**config.mk**
```make
export PLATFORM = asap7
export DESIGN_NAME = adder48_seq
export DESIGN_NICKNAME = d
export VERILOG_FILES = /design/src/rtl/adder48_pkg.sv /design/src/rtl/adder16.sv /design/src/rtl/adder48_seq.sv
export SDC_FILE = /design/constraint.sdc
export NUM_CORES = 1
export LEC_CHECK = 0
export ABC_AREA = 1
export BUFFER_PORTS_ARGS = -buffer_cell BUFx3_ASAP7_75t_R
export CORE_UTILIZATION = 50
export CORNER = TC
export DETAILED_ROUTE_END_ITERATION = 8
export GPL_TIMING_DRIVEN = 0
export PLACE_DENSITY = 0.73
export SYNTH_ARGS = -nofsm -noshare
export SYNTH_HDL_FRONTEND = slang
export SYNTH_SLANG_ARGS = --single-unit
```
**constraint.sdc**
```tcl
# times in ps, capacitances in fF
create_clock -name clk -period 660 [get_ports clk]
set_clock_uncertainty 5 [all_clocks]
set_input_delay 66 -clock clk [delete_from_list [all_inputs] [get_ports clk]]
set_output_delay 66 -clock clk [all_outputs]
set_load 2 [all_outputs]
```
**src/rtl/adder48_pkg.sv**
```systemverilog
// adder48_pkg
// Shared definitions for the sequential 48-bit adder: slice geometry
// constants and the slice-sequencing FSM state encoding.
package adder48_pkg;

  localparam int SLICE_W  = 16;
  localparam int N_SLICES = 3;
  localparam int DATA_W   = SLICE_W * N_SLICES;

  // IDLE waits for operands, SLk computes slice k, DONE holds the result.
  typedef enum logic [2:0] {
    IDLE,
    SL0,
    SL1,
    SL2,
    DONE
  } state_t;

endpackage

```
**src/rtl/adder16.sv**
```systemverilog
// adder16
// Combinational 16-bit ripple slice with carry-in and carry-out.
// Ports:
//   a, b  : 16-bit operands
//   ci    : carry-in
//   s     : 16-bit sum
//   co    : carry-out
module adder16 (
  input  logic [15:0] a,
  input  logic [15:0] b,
  input  logic        ci,
  output logic [15:0] s,
  output logic        co
);

  // A 17-bit add keeps the carry-out in the top bit.
  assign {co, s} = {1'b0, a} + {1'b0, b} + {16'b0, ci};

endmodule

```
**src/rtl/adder48_seq.sv**
```systemverilog
// adder48_seq
// Area-reduced 48-bit adder. One adder16 slice is reused over three
// cycles, with the carry rippling through a register between slices.
// Operands arrive on a valid/ready handshake and results leave on another.
// Ports:
//   clk, rst_n           : clock, asynchronous active-low reset
//   in_valid / in_ready  : operand handshake (A, B, c0)
//   A, B, c0             : 48-bit operands and carry-in
//   out_valid/out_ready  : result handshake (S, c48[, ovf])
//   S, c48               : 48-bit sum and carry-out
//   ovf                  : signed overflow, only with ADDER48_SEQ_OVF_EN
// Configuration macro: ADDER48_SEQ_OVF_EN adds the ovf port and its flop.
module adder48_seq
  import adder48_pkg::*;
(
  input  logic            clk,
  input  logic            rst_n,
  input  logic            in_valid,
  output logic            in_ready,
  input  logic [DATA_W:1] A,
  input  logic [DATA_W:1] B,
  input  logic            c0,
  output logic            out_valid,
  input  logic            out_ready,
  output logic [DATA_W:1] S,
  output logic            c48
`ifdef ADDER48_SEQ_OVF_EN
  ,
  output logic            ovf
`endif
);

  state_t              state;
  logic [DATA_W:1]     a_reg;
  logic [DATA_W:1]     b_reg;
  logic                carry;
  logic [SLICE_W-1:0]  slice_a;
  logic [SLICE_W-1:0]  slice_b;
  logic [SLICE_W-1:0]  slice_sum;
  logic                slice_co;
  logic                accept;

  // A new operand set may be taken in the same cycle the held result
  // is consumed, so in_ready looks through to out_ready in DONE.
  assign in_ready  = (state == IDLE) || ((state == DONE) && out_ready);
  assign out_valid = (state == DONE);
  assign accept    = in_valid && in_ready;

  // Operand slice multiplexer: the state selects which 16-bit slice
  // of the operand registers feeds the shared adder.
  always_comb begin
    slice_a = a_reg[SLICE_W:1];
    slice_b = b_reg[SLICE_W:1];
    case (state)
      SL1: begin
        slice_a = a_reg[2*SLICE_W:SLICE_W+1];
        slice_b = b_reg[2*SLICE_W:SLICE_W+1];
      end
      SL2: begin
        slice_a = a_reg[DATA_W:2*SLICE_W+1];
        slice_b = b_reg[DATA_W:2*SLICE_W+1];
      end
      default: begin
        slice_a = a_reg[SLICE_W:1];
        slice_b = b_reg[SLICE_W:1];
      end
    endcase
  end

  adder16 u_slice (
    .a  (slice_a),
    .b  (slice_b),
    .ci (carry),
    .s  (slice_sum),
    .co (slice_co)
  );

  // Sequencing FSM with operand, carry and result registers.
  // S keeps its old contents until each slice overwrites its part, so a
  // stalled result stays stable for as long as DONE is held.
  always_ff @(posedge clk or negedge rst_n) begin
    if (!rst_n) begin
      state <= IDLE;
      a_reg <= '0;
      b_reg <= '0;
      carry <= 1'b0;
      S     <= '0;
      c48   <= 1'b0;
`ifdef ADDER48_SEQ_OVF_EN
      ovf   <= 1'b0;
`endif
    end else begin
      case (state)
        IDLE: begin
          if (accept) begin
            a_reg <= A;
            b_reg <= B;
            carry <= c0;
            state <= SL0;
          end
        end
        SL0: begin
          S[SLICE_W:1] <= slice_sum;
          carry        <= slice_co;
          state        <= SL1;
        end
        SL1: begin
          S[2*SLICE_W:SLICE_W+1] <= slice_sum;
          carry                  <= slice_co;
          state                  <= SL2;
        end
        SL2: begin
          S[DATA_W:2*SLICE_W+1] <= slice_sum;
          c48                   <= slice_co;
`ifdef ADDER48_SEQ_OVF_EN
          // Like-signed operands whose sum sign differs have overflowed.
          ovf <= (a_reg[DATA_W] == b_reg[DATA_W]) &&
                 (slice_sum[SLICE_W-1] != a_reg[DATA_W]);
`endif
          state <= DONE;
        end
        DONE: begin
          if (accept) begin
            a_reg <= A;
            b_reg <= B;
            carry <= c0;
            state <= SL0;
          end else if (out_ready) begin
            state <= IDLE;
          end
        end
        default: state <= IDLE;
      endcase
    end
  end

endmodule

```
**After elaboration in Yosys (flattened, before gate mapping)**

Cells that the tools add are included.

- Register bits: 149
- Latch bits: 0
- RAM bits: 0
- Bits in read-only memories: 0
- Input bits: 101
- Output and inout bits: 51
- Word-level logic and storage cells: 35
- Memories: 0

- Add/subtract/negate cells: 2
- Multiply operators: 0
- Divide/modulo/power cells: 0
- Magnitude comparators: 0
- Eq/ne operators: 7
- Shift operators: 0
- Multiplexer cells: 8
- Bitwise logic cells: 0
- Reductions and logical operators: 10

Operators with widths:

| cell | number |
|---|---|
| 16-bit one-hot mux with 2 select lines | 2 |
| 16-bit by 16-bit adder with 17-bit output | 1 |
| 17-bit by 1-bit adder with 17-bit output | 1 |
| 3-bit one-hot mux with 5 select lines | 1 |
| 3-bit 2-to-1 mux | 3 |
| 3-bit by 2-bit == test with 1-bit output, second input constant | 2 |
| 2-bit AND reduction | 3 |
| 2-bit OR reduction | 2 |
| 3-bit by 1-bit == test with 1-bit output, second input constant | 1 |
| 3-bit == test, second input constant | 1 |
| 3-bit zero test | 1 |
| 3-bit by 1-bit inequality test with 1-bit output, second input constant | 1 |
| 1-bit logical AND | 2 |
| 2-bit by 1-bit inequality test with 1-bit output, second input constant | 1 |
| 2-bit inequality test, second input constant | 1 |
| 1-bit one-hot mux with 2 select lines | 1 |
| 2-bit nonzero test | 1 |
| 1-bit logical OR | 1 |
| 1-bit 2-to-1 mux | 1 |

**Depth between registers and ports, before layout**

Gate-level depths: netlist of the first run.

- Depth after elaboration: 6
- Depth in mapped cells: 17
- Mapped depth without buffers: 14

**Cells and area by module**

Synthesis of the first run repeated with hierarchy kept, for this count alone.

- Cells, all modules: 885
- Area total of the unflattened synthesis: 124.149 sq um

Modules (own cells, without submodules):

| module | instances | cells each | area each (sq um) | seq. area each (sq um) |
|---|---|---|---|---|
| adder48_seq | 1 | 687 | 102.366 | 56.483 |
| adder16 | 1 | 198 | 21.783 | 0.000 |

**Worst setup path before layout of the first run**

No wires, ideal clock.

- Kind: flip-flop to flip-flop
- Start point: register state[1]
- End point: register S[11] in the netlist's numbering
- Setup time: 23.8 ps
- Arrival time: 496.0 ps
- Data required time: 631.2 ps
- Slack: 135.2 ps
- Cell stages (with the launch flop): 15
- Buffers on the path: 3
- Period minus slack after synthesis: 524.8 ps
- Path through: DFFASRHQNx1 -> NOR3x2 -> BUFx12f -> BUFx4f -> INVx2 -> BUFx2 -> OA21x2 -> FAx1 -> FAx1 -> AOI21x1 -> AOI21x1 -> OAI21x1 -> AO21x1 -> XNOR2x1 -> AOI21x1

- Longest elaborated chain between the ends: 4
- Elaborated cells between the ends (all ways): 7
- Those cells by class: 2 x add/sub; 3 x eq/ne; 2 x mux

RTL lines:

| what | RTL line | source |
|---|---|---|
| start, declared | adder48_seq.sv:33 | `state_t state;` |
| start signal, assigned | adder48_seq.sv:83 | `state <= IDLE;` |
| start signal, assigned | adder48_seq.sv:99 | `state <= SL0;` |
| start signal, assigned | adder48_seq.sv:105 | `state <= SL1;` |
| 3-bit by 2-bit == test with 1-bit output | adder48_seq.sv:54 | `case (state)` |
| 16-bit one-hot mux with 2 select lines | adder48_seq.sv:54 |  |
| 16-bit by 16-bit adder with 17-bit output | adder16.sv:17 | `assign {co, s} = {1'b0, a} + {1'b0, b} + {16'b0, ci};` |
| 17-bit by 1-bit adder with 17-bit output | adder16.sv:17 |  |
| end signal, assigned by index | adder48_seq.sv:103 | `S[SLICE_W:1] <= slice_sum;` |
| end signal, assigned by index | adder48_seq.sv:108 | `S[2*SLICE_W:SLICE_W+1] <= slice_sum;` |
| end signal, assigned by index | adder48_seq.sv:113 | `S[DATA_W:2*SLICE_W+1] <= slice_sum;` |
| end, declared | adder48_seq.sv:25 | `output logic [DATA_W:1] S,` |

Several ways; a longest one is shown, not always the timed one.
A chain may end at the register's enable or synchronous reset.

**Worst setup path after layout of the first run**

- Start point: register state[1]
- End point: register S[27] in the netlist's numbering

- Longest elaborated chain between the ends: 4
- Elaborated cells between the ends (all ways): 6
- Those cells by class: 2 x add/sub; 2 x eq/ne; 2 x mux

RTL lines:

| what | RTL line |
|---|---|
| 3-bit by 2-bit == test with 1-bit output (on tied branches) | adder48_seq.sv:54, adder48_seq.sv:93 |
| 16-bit one-hot mux with 2 select lines | adder48_seq.sv:54 |
| 16-bit by 16-bit adder with 17-bit output | adder16.sv:17 |
| 17-bit by 1-bit adder with 17-bit output | adder16.sv:17 |

Several ways; a longest one is shown, not always the timed one.

==> results.md, run 1 <==
- Outcome: finished, final reports clean
- GPL Wtd Cong: about 0.56
- Routed M3 length: 1350 um
- R2r setup slk: just under 70 ps
- GRT busiest layer: M2
- # rows: slightly below 60
- Fillers: 1362
- CTS tree: done
- Area of the multi-input gates: 56.9 um2
- Wl on M2: around 990 um
- Drt drc: 0
- PortBufs: 150
- DIE AREA: roughly 320 um2
- # clock sinks: between 100 and 150
- Vias/cell: roughly 6.5
- M3 Use GR: about 22%
- Initial Utilization: 50.5%
- Yosys cell types: 41
- HPWL after detailed placement: 2110 um
- CP arrival: around 650 ps
- Synth area leaders: DFFASRHQNx1 45%, AO21x1 9.9%, NOR2x1 8.5%
- FF-to-FF path depth: 14
- Via count: between 8000 and 9000
- Total core area: ~250 um2
- CTS max path bufs: 2
- P&R area growth vs syn: 26.6%
- Hold Path Depth: 3
- Most used cell, CP: AOI21x1
- Crit path kind: register to register
- Htree depth: 4
- Final setup viols: 0
- Clock slew at reported path FFs: about 16 ps
- Final non-filler cell total: around 1400
- Fin nets: 1357
- Fraction of layout cells with a size suffix above 1: slightly below 30%
- CTS resizes: 0
- CTS buffer count: 17
- Die Span X: between 15 and 20 um
- Worst-skew pair later-pin latency: between 80 and 90 ps
- Largest net degree at the start of global routing: between 50 and 60
- Antenna Cells: 0
- Total track usage: between 10% and 20%
- DRT Pass-1 Iters: 4
- DRT iter0 DRCs: 132
- Hold endpoint: state[2]
- M4 routed WL: approximately 290 um
- Fin. max-slew vios: 0
- Most common cell after layout, fill and taps aside: BUFx3
- Worst reg2reg startpoint: state[1]
- WHS: about 4.8 ps
- GR Layer Usage M4: about 3.1%
- Worst-Margin Slew: about 120 ps
- Fin crit share: between 80% and 90%
- Ys Warns: 1
- Clk root buf: BUFx4
- RSZ-0062 raised after global routing: no
- Cells after synthesis: 881
- WL per Instance: 1.95 um
- Worst Setup Start Kind: register
- Vias in the first global route: 8429
- I/O Pins: around 150
- FF+latch count, synth: 149
- Final Util: a little under two thirds
- Leading area contributor after synthesis: DFFASRHQNx1
- CP endpoint kind: register
- Grt ovf: 0
- Synthesized area per cell: approximately 0.14 um2
- Hold crit path type: input pin to register
- Req. time, crit path: between 700 and 800 ps
- Commonest non-fill, non-tap cells in the layout: 156 x BUFx3, 149 x DFFASRHQNx1, 149 x TIEHIx1, 141 x AO21x1, 121 x NOR2x1
- Antenna Nets Post-Route: 0
- Share of the synthesized area in the top cell type: around 45%
- FF+latch area: between 50 and 60 um2
- Routed wire length: 2690 um
- CP Cell Sequence: NOR3x2, BUFx12f, BUFx4f, INVx2, BUFx2, OA21x2, FAx1, FAx1, AOI21x1, AOI21x1, OAI21x1, AO21x1, XNOR2x1, AOI21x1
- Max FO, Critical Path: 10
- FMAX: 1.69 GHz
- Max-cap violations: 0
- Worst path slowest cell: DFFASRHQNx1
- Register area share after synthesis: between 40 and 50%
- First-pass GRT wire length: roughly 4300 um
- Final Critical Period: around 590 ps
- Post-Syn Area: 124 um2
- GRT M2 Usage: approximately a quarter
- TNS Setup: 0 ps
- Placed instance count: approximately 1300
- Relative slew slack: a little over three fifths
- Setup Buffers After CTS: 0
- CP peak stage delay: 90 ps
- Hold Crit Start: out_ready
- Fin. Hold Viols: 0
- R2r endpoint: S[27]
- Die H: roughly 18 um
==> stage by stage <==
stage / setup WS (ps) / area [um2]
6_report: 69.6 / 157
5_1_grt: 56.4 / 157
4_1_cts: 77.4 / 157
3_5_place_dp: 79.8 / 148
3_3_place_gp: 79.0 / 147
2_1_floorplan: 135 / 131
==> synth_stat cells (all sizes together) <==
| master | count |
|---|---|
| DFFASRHQN | 149 |
| AO21 | 147 |
| INV | 131 |
| NOR2 | 129 |
| NAND2 | 71 |
| BUF | 47 |
| AND3 | 46 |
| AOI21 | 46 |
| OAI21 | 21 |
| XOR2 | 21 |
| NAND3 | 14 |
| OR3 | 12 |
| OA21 | 10 |
| XNOR2 | 8 |
| AND2 | 7 |
| OR4 | 5 |
| AO221 | 2 |
| AOI221 | 2 |
| AOI22 | 2 |
| FA | 2 |
| OA22 | 2 |
| OR2 | 2 |
| AOI211 | 1 |
| MAJ | 1 |
| NOR3 | 1 |
| OA211 | 1 |
| TIEHI | 1 |
==> per-layer routing <==
metal | vias to the layer above | part of all wire [%]
M1 | 3387 | -
M2 | 4890 | 37
M3 | 570 | 50
M4 | 85 | 11
M5 | 0 | 2.6
M6 | 0 | 0
M7 | - | 0
==> final cells by class <==
type / instances / area share (%)
plain buffers: 47 / 3.01
clock buffers: 19 / 2.36
clock inverters: 12 / 1.01
inverters: 131 / 3.86
multi-input cells: 553 / 36.2
flip-flops and latches: 149 / 35.9
well taps: 116 / 2.15
tie cells: 149 / 4.14
repair buffers: 206 / 11.4
==> critical path, delay by kind of cell, from the launching register on <==
| kind | cells | cell delay, ps |
|---|---|---|
| flops | 1 | 90 |
| simple gates | 1 | 60 |
| compound gates | 6 | 157 |
| buf+inv | 4 | 142 |
| xor+xnor | 1 | 30 |
| fa+ha+maj | 2 | 70 |
==> logic make-up (layout without fill, tap and decap cells) <==
| kind of cell | after synthesis | in the layout | share of synthesized area [%] |
|---|---|---|---|
| AND/OR/NAND/NOR | 287 | 287 | 22.8 |
| other | 1 | 149 | 0.0352 |
| adder cells (fa/ha/maj) | 3 | 3 | 0.434 |
| flip-flops | 149 | 149 | 45.4 |
| AO/OA/AOI/OAI | 234 | 234 | 18.8 |
| buffers and inverters | 178 | 415 | 8.70 |
| XOR/XNOR | 29 | 29 | 3.81 |
==> what timing repair did <==
action,in CTS,in global routing
endpoints found under the hold margin,96,0
hold buffers,54,0
endpoints found under the setup margin,0,0
==> worst max path at each step <==
stage	depth (start not counted)	slack [ps]	end	from
after floorplan	14	135	S[11]	state[1]
after detailed placement	14	80	S[27]	state[1]
after global placement	14	79	S[11]	state[1]
final	14	70	S[27]	state[1]
after global routing	14	56	S[27]	state[1]
after CTS	14	77	S[27]	state[1]
Power of run 1 is not shown: default switching activity piles up to over one toggle a cycle in this logic, so the estimate is an artifact.
==> inputs of run 2 (changes only) <==
--- a/config.mk
+++ b/config.mk
@@ -5,7 +5,6 @@
 export SDC_FILE = /design/constraint.sdc
 export NUM_CORES = 1
 export LEC_CHECK = 0
-export ABC_AREA = 1
 export BUFFER_PORTS_ARGS = -buffer_cell BUFx3_ASAP7_75t_R
 export CORE_UTILIZATION = 50
 export CORNER = TC
==> constraint.sdc (replaced) <==
# times in ps, capacitances in fF
create_clock -name clk -period 660 [get_ports clk]
set_clock_uncertainty 5 [all_clocks]
set_input_delay 0 -clock clk [delete_from_list [all_inputs] [get_ports clk]]
set_output_delay 0 -clock clk [all_outputs]
set_load 2 [all_outputs]
==> run 2 against run 1 <==
Worst setup slack got worse by 9.5 ps. Worst hold slack got worse by 1.2 ps. Highest routed layer unchanged. Routed wire length up 51%. Critical endpoint is now S[29]. Critical path depth up 1.
==> results.md, run 2 <==
- Clk root buf: BUFx4
- Hold crit path type: input pin to register
- Crit path kind: register to register
- PortBufs: around 150
- Relative slew slack: about 28%
- Final Critical Period: around 600 ps
- HPWL after detailed placement: approximately 2200 um
- Most common cell after layout, fill and taps aside: BUFx2
- Leading area contributor after synthesis: DFFASRHQNx1
- Total core area: 240 um2
- Die H: approximately 18 um
- Worst reg2reg startpoint: state[0]
- Worst-skew pair later-pin latency: about 90 ps
- Worst-Margin Slew: approximately 230 ps
- Via count: 12100
- # clock sinks: roughly 150
- Synth area leaders: DFFASRHQNx1 46%, AO21x1 12%, NOR2x1 7.7%
- Die Span X: ~18 um
- WHS: around 3.6 ps
- CP Cell Sequence: INVx3, BUFx2, AO21x1, AND2x2, AO21x1, FAx1, FAx1, AO21x1, OA211x2, AO221x1, AO21x1, AO21x2, AO21x2, AND4x1, AOI221x1
- R2r setup slk: 60 ps
- Top FF cell, synth: DFFASRHQNx1
- Outcome: finished, final reports clean
- Register area share after synthesis: a little under half
- Worst path slowest cell: DFFASRHQNx1
- FF-to-FF path depth: 15
- Ys Warns: 1
- Antenna Cells: 0
- Synthesized area per cell: approximately 0.14 um2
- CP arrival: about 660 ps
- I/O Pins: around 150
- CP peak stage delay: about 83 ps
- Final Util: ~80%
- Commonest non-fill, non-tap cells in the layout: 541 x BUFx2, 165 x AO21x1, 152 x BUFx3, 149 x DFFASRHQNx1, 149 x TIEHIx1
- Largest net degree at the start of global routing: 54
- TNS Setup: 0 ps
- Vias in the first global route: ~9500
- Post-Syn Area: roughly 120 um2
- Antenna Nets Post-Route: 0
- Fraction of layout cells with a size suffix above 1: between 50% and 60%
- # rows: between 50 and 60
- Max-cap violations: 0
- Initial Utilization: between 50% and 60%
- RSZ-0062 raised after global routing: no
- Most used cell, CP: AO21x1
- Non-Filler Cell Area, Final: roughly 190 um2
- DIE AREA: about 310 um2
- Setup Buffers After CTS: 0
- P&R area growth vs syn: 54.6%
- CTS max path bufs: 2
- Drt drc: 0
- R2r endpoint: S[29]
- Share of the synthesized area in the top cell type: a little under half
- Fin crit share: about nine tenths
- CTS Hold Buffers Added: 260
- CP endpoint kind: register
- Most numerous cell in the Yosys netlist: AO21x1
- FF+latch count, synth: 149
- Routed wire length: 4070 um
- Fin. max-slew vios: 0
- WL per Instance: around 2.3 um
- Max FO, Critical Path: 10
- Total track usage: approximately 12%
- Critical path origin: state[0]
- GPL Wtd Cong: slightly below 0.6
- FMAX: 1.67 GHz
- CTS buffer count: 17
- Post-synth top cells: 165 x AO21x1, 149 x DFFASRHQNx1, 108 x NOR2x1
- Grt ovf: 0
- First-pass GRT wire length: ~5000 um
- Crit path to: S[29]
- DRT iter0 DRCs: 344
- Placed Area: 146 um2
- Fin nets: between 1500 and 2000
- Worst Setup Start Kind: register
- Htree depth: 4
- Req. time, crit path: approximately 720 ps
- Yosys cell types: 44
- Final setup viols: 0
- DRT Pass-1 Iters: 4
- Cells after synthesis: 849
- CTS tree: done
- CTS resizes: 0
- Post-synth ARST share: 100%
- Vias/cell: about 6.7
- Clock slew at reported path FFs: roughly 18 ps
- Fin. Hold Viols: 0
-- run 2: changes by cell type after synthesis, sizes merged, moves of 12 or more --
cell / delta
NAND3: -13
AND3: -34
OAI21: -18
NOR2: -21
AO21: +28
AND2: +55
NAND2: -21
MAJ: +12
AOI21: -38
INV: -69
OA21: +55
-- run 2: layer usage --
metal / wire length [um] / share of wire [%] / global-route usage (%)
M4: 591 / 15 / 3.59
M2: 1170 / 29 / 27.5
M3: 2130 / 52 / 27.6
M6: 0 / 0 / 0
M7: 0 / 0 / 0
M5: 179 / 4.4 / 2.12
-- run 2: critical path, delay by kind of cell (launching register included) --
| kind | cells | cell delay, ps |
|---|---|---|
| compound gates | 9 | 274 |
| simple gates | 2 | 43 |
| buf+inv | 2 | 75 |
| fa+ha+maj | 2 | 92 |
| flops | 1 | 83 |
-- run 2: kinds of logic (layout without fill, tap and decap cells) --
group	after synthesis	count (layout)	synth area share [%]
flip-flops	149	149	46.1
AO/OA/AOI/OAI	274	274	22.0
buffers and inverters	113	797	6.10
other	1	149	0.0357
AND/OR/NAND/NOR	267	267	20.0
XOR/XNOR	30	30	4.00
adder cells (fa/ha/maj)	15	15	1.72
-- run 2: metrics by stage --
stage | worst slack [ps] | cells
final | 60.2 | 1795
after global routing | 44.6 | 1795
after floorplan | 106 | 997
after global placement | 67.4 | 1262
after detailed placement | 69.7 | 1264
after CTS | 67.3 | 1556
-- run 2: how the worst min path moves through the flow --
| stage | to | slack, ps | startpoint | cells past startpoint |
|---|---|---|---|---|
| after floorplan | S[10] | -26 | rst_n | 0 |
| after global placement | b_reg[29] | 18 | B[29] | 2 |
| after detailed placement | a_reg[30] | 18 | A[30] | 2 |
| after CTS | a_reg[11] | -72 | A[11] | 2 |
| after global routing | state[2] | 3 | out_ready | 7 |
| final | state[2] | 4 | out_ready | 7 |
-- run 2: cell type report --
cell class / instances / area [um2]
multi-input combinational: 586 / 58.6
sequential: 149 / 56.5
fill: 906 / 50.7
timing repair buffer: 652 / 50.5
tie: 149 / 6.52
buffer: 51 / 4.68
clock buffer: 18 / 3.44
tap: 114 / 3.32
clock inverter: 14 / 3.24
inverter: 62 / 2.80
Power of run 2 is left out for the same reason.
==> inputs of run 3 (changes only) <==
--- a/config.mk
+++ b/config.mk
@@ -10,6 +10,7 @@
 export CORNER = TC
 export DETAILED_ROUTE_END_ITERATION = 8
 export GPL_TIMING_DRIVEN = 0
+export MAX_ROUTING_LAYER = M5
 export PLACE_DENSITY = 0.73
 export SYNTH_ARGS = -nofsm -noshare
 export SYNTH_HDL_FRONTEND = slang
==> run 3 against run 2 <==
Critical path type unchanged. Core utilization is the same. Maximum frequency decreased by 0.13%. Cell area is the same. Worst setup slack got worse by 0.77 ps. Via count increased by 0.21%. Critical path depth up 1. Die area unchanged. Routed wire length did not move.
==> results.md, run 3 (synthesis gave the netlist of run 2 again) <==
- Outcome: finished, final reports clean
- Worst-skew pair later-pin latency: between 80 and 90 ps
- Commonest non-fill, non-tap cells in the layout: 541 x BUFx2, 165 x AO21x1, 152 x BUFx3, 149 x DFFASRHQNx1, 149 x TIEHIx1
- Clock slew at reported path FFs: 18 ps
- P&R area growth vs syn: 54.6%
- RSZ-0062 raised after global routing: no
- Fraction of layout cells with a size suffix above 1: a little under three fifths
- Max FO, Critical Path: 10
- Largest net degree at the start of global routing: 54
- CP peak stage delay: between 80 and 90 ps
- Antenna Cells: 0
- Crit path buffers/inverters: 2
- R2r endpoint: S[29]
- Die H: between 15 and 20 um
- Hold endpoint: state[2]
- Placed instance count: about 1300
- Routed M3 length: between 2000 and 2500 um
- Clk root buf: BUFx4
- Fillers: ~910
- Final setup viols: 0
- Hold Path Depth: 7
- # rows: 57
- CP delay by family, top: compound AO/OA/AOI/OAI gates
- Vias in the first global route: roughly 9500
- Max-cap violations: 0
- Fin crit share: 91.0%
- Htree depth: 4
- # clock sinks: 149
- TNS Setup: 0 ps
- Relative slew slack: a little over a quarter
- Most common cell after layout, fill and taps aside: BUFx2
- Hold crit path type: input pin to register
- FMAX: between 1.5 and 2 GHz
- Wl on M2: 1190 um
- Final non-filler cell total: 1795
- Setup Buffers After CTS: 0
- DIE AREA: between 300 and 400 um2
- I/O Pins: between 150 and 200
- R2r setup slk: ~59 ps
- Drt drc: 0
- Fin nets: 1771
- Req. time, crit path: between 700 and 800 ps
- DRT iter0 DRCs: 244
- DRT Pass-1 Iters: 4
- CP arrival: around 660 ps
- First-pass GRT wire length: between 4000 and 5000 um
- Crit path kind: register to register
- HPWL after detailed placement: about 2200 um
- Antenna Nets Post-Route: 0
- Die Span X: around 18 um
- CTS tree: done
- Worst path slowest cell: DFFASRHQNx1
- Fin. Hold Viols: 0
- Via count: ~12000
- GPL Wtd Cong: between 0.6 and 0.7
- Grt ovf: 0
- CP Cell Sequence: BUFx12f, BUFx6f, AND2x2, AO21x1, AND2x2, AO21x1, FAx1, FAx1, AO21x1, OA211x2, AO221x1, AO21x1, AO21x2, AO21x2, AND4x1, AOI221x1
- Initial Utilization: 51.0%
- CP endpoint kind: register
- Worst reg2reg startpoint: state[0]
- PortBufs: ~150
- CTS max path bufs: 2
- WL per Instance: ~2.3 um
- Worst-Margin Slew: roughly 230 ps
- Worst Setup Start Kind: register
- Vias/cell: about 6.8
- Most used cell, CP: AO21x1
- Total core area: 240 um2
- Hold Crit Start: out_ready
- FF-to-FF path depth: 16
- CTS buffer count: 17
- Total track usage: between 15 and 20%
- Routed wire length: slightly above 4000 um
- Final Critical Period: between 600 and 700 ps
- Fin. max-slew vios: 0
- M4 routed WL: 568 um
run 3: final cells by class:
type / instances / area, um2 / area share [%]
tap: 114 / 3.32 / 1.75
inverter: 62 / 2.80 / 1.48
clock inverter: 14 / 3.24 / 1.71
sequential: 149 / 56.5 / 29.8
tie: 149 / 6.52 / 3.44
multi-input combinational: 586 / 58.6 / 30.9
buffer: 51 / 4.68 / 2.47
timing repair buffer: 652 / 50.5 / 26.6
clock buffer: 18 / 3.44 / 1.82
run 3: how the worst max path moves through the flow:
| stage | startpoint | depth (start not counted) | end | slack, ps |
|---|---|---|---|---|
| final | state[0] | 16 | S[29] | 59 |
| after global routing | state[0] | 16 | S[29] | 45 |
| after CTS | state[0] | 16 | S[29] | 67 |
| after detailed placement | state[0] | 16 | S[29] | 70 |
| after global placement | state[0] | 16 | S[13] | 67 |
| after floorplan | state[0] | 16 | S[45] | 106 |
run 3: metal layers:
layer | share of wire [%] | vias to the layer above | global-route usage (%)
M7 | 0 | - | -
M6 | 0 | 0 | -
M5 | 4.0 | 0 | 2.20
M4 | 14 | 161 | 3.11
M3 | 53 | 1301 | 27.5
M2 | 29 | 6367 | 27.9
M1 | - | 4293 | -
run 3: per-stage QoR:
step | hold slack [ps] | util, % | area [um2] | setup slack (ps)
after floorplan | -26.2 | - | 129 | 106
after global placement | 18.2 | 60.6 | 146 | 67.3
after detailed placement | 18.4 | 61.0 | 146 | 69.6
after CTS | -72.1 | 71.7 | 172 | 67.2
final | 3.21 | 78.9 | 190 | 59.4
after global routing | 3.42 | 78.9 | 190 | 44.6
run 3: worst reg2reg max path, stage by stage, from the launching register on:
cell and delay (ps):
DFFASRHQNx1 85, BUFx12f 35, BUFx6f 26, AND2x2 22, AO21x1 23, AND2x2 21, AO21x1 27, FAx1 43
FAx1 50, AO21x1 31, OA211x2 36, AO221x1 36, AO21x1 31, AO21x2 36, AO21x2 35, AND4x1 23
AOI221x1 15
run 3: repair_timing:
item,in CTS,in global routing
hold endpoints to repair,201,168
hold buffers,260,239
gates resized for setup,0,0
Power of run 3 is left out for the same reason.
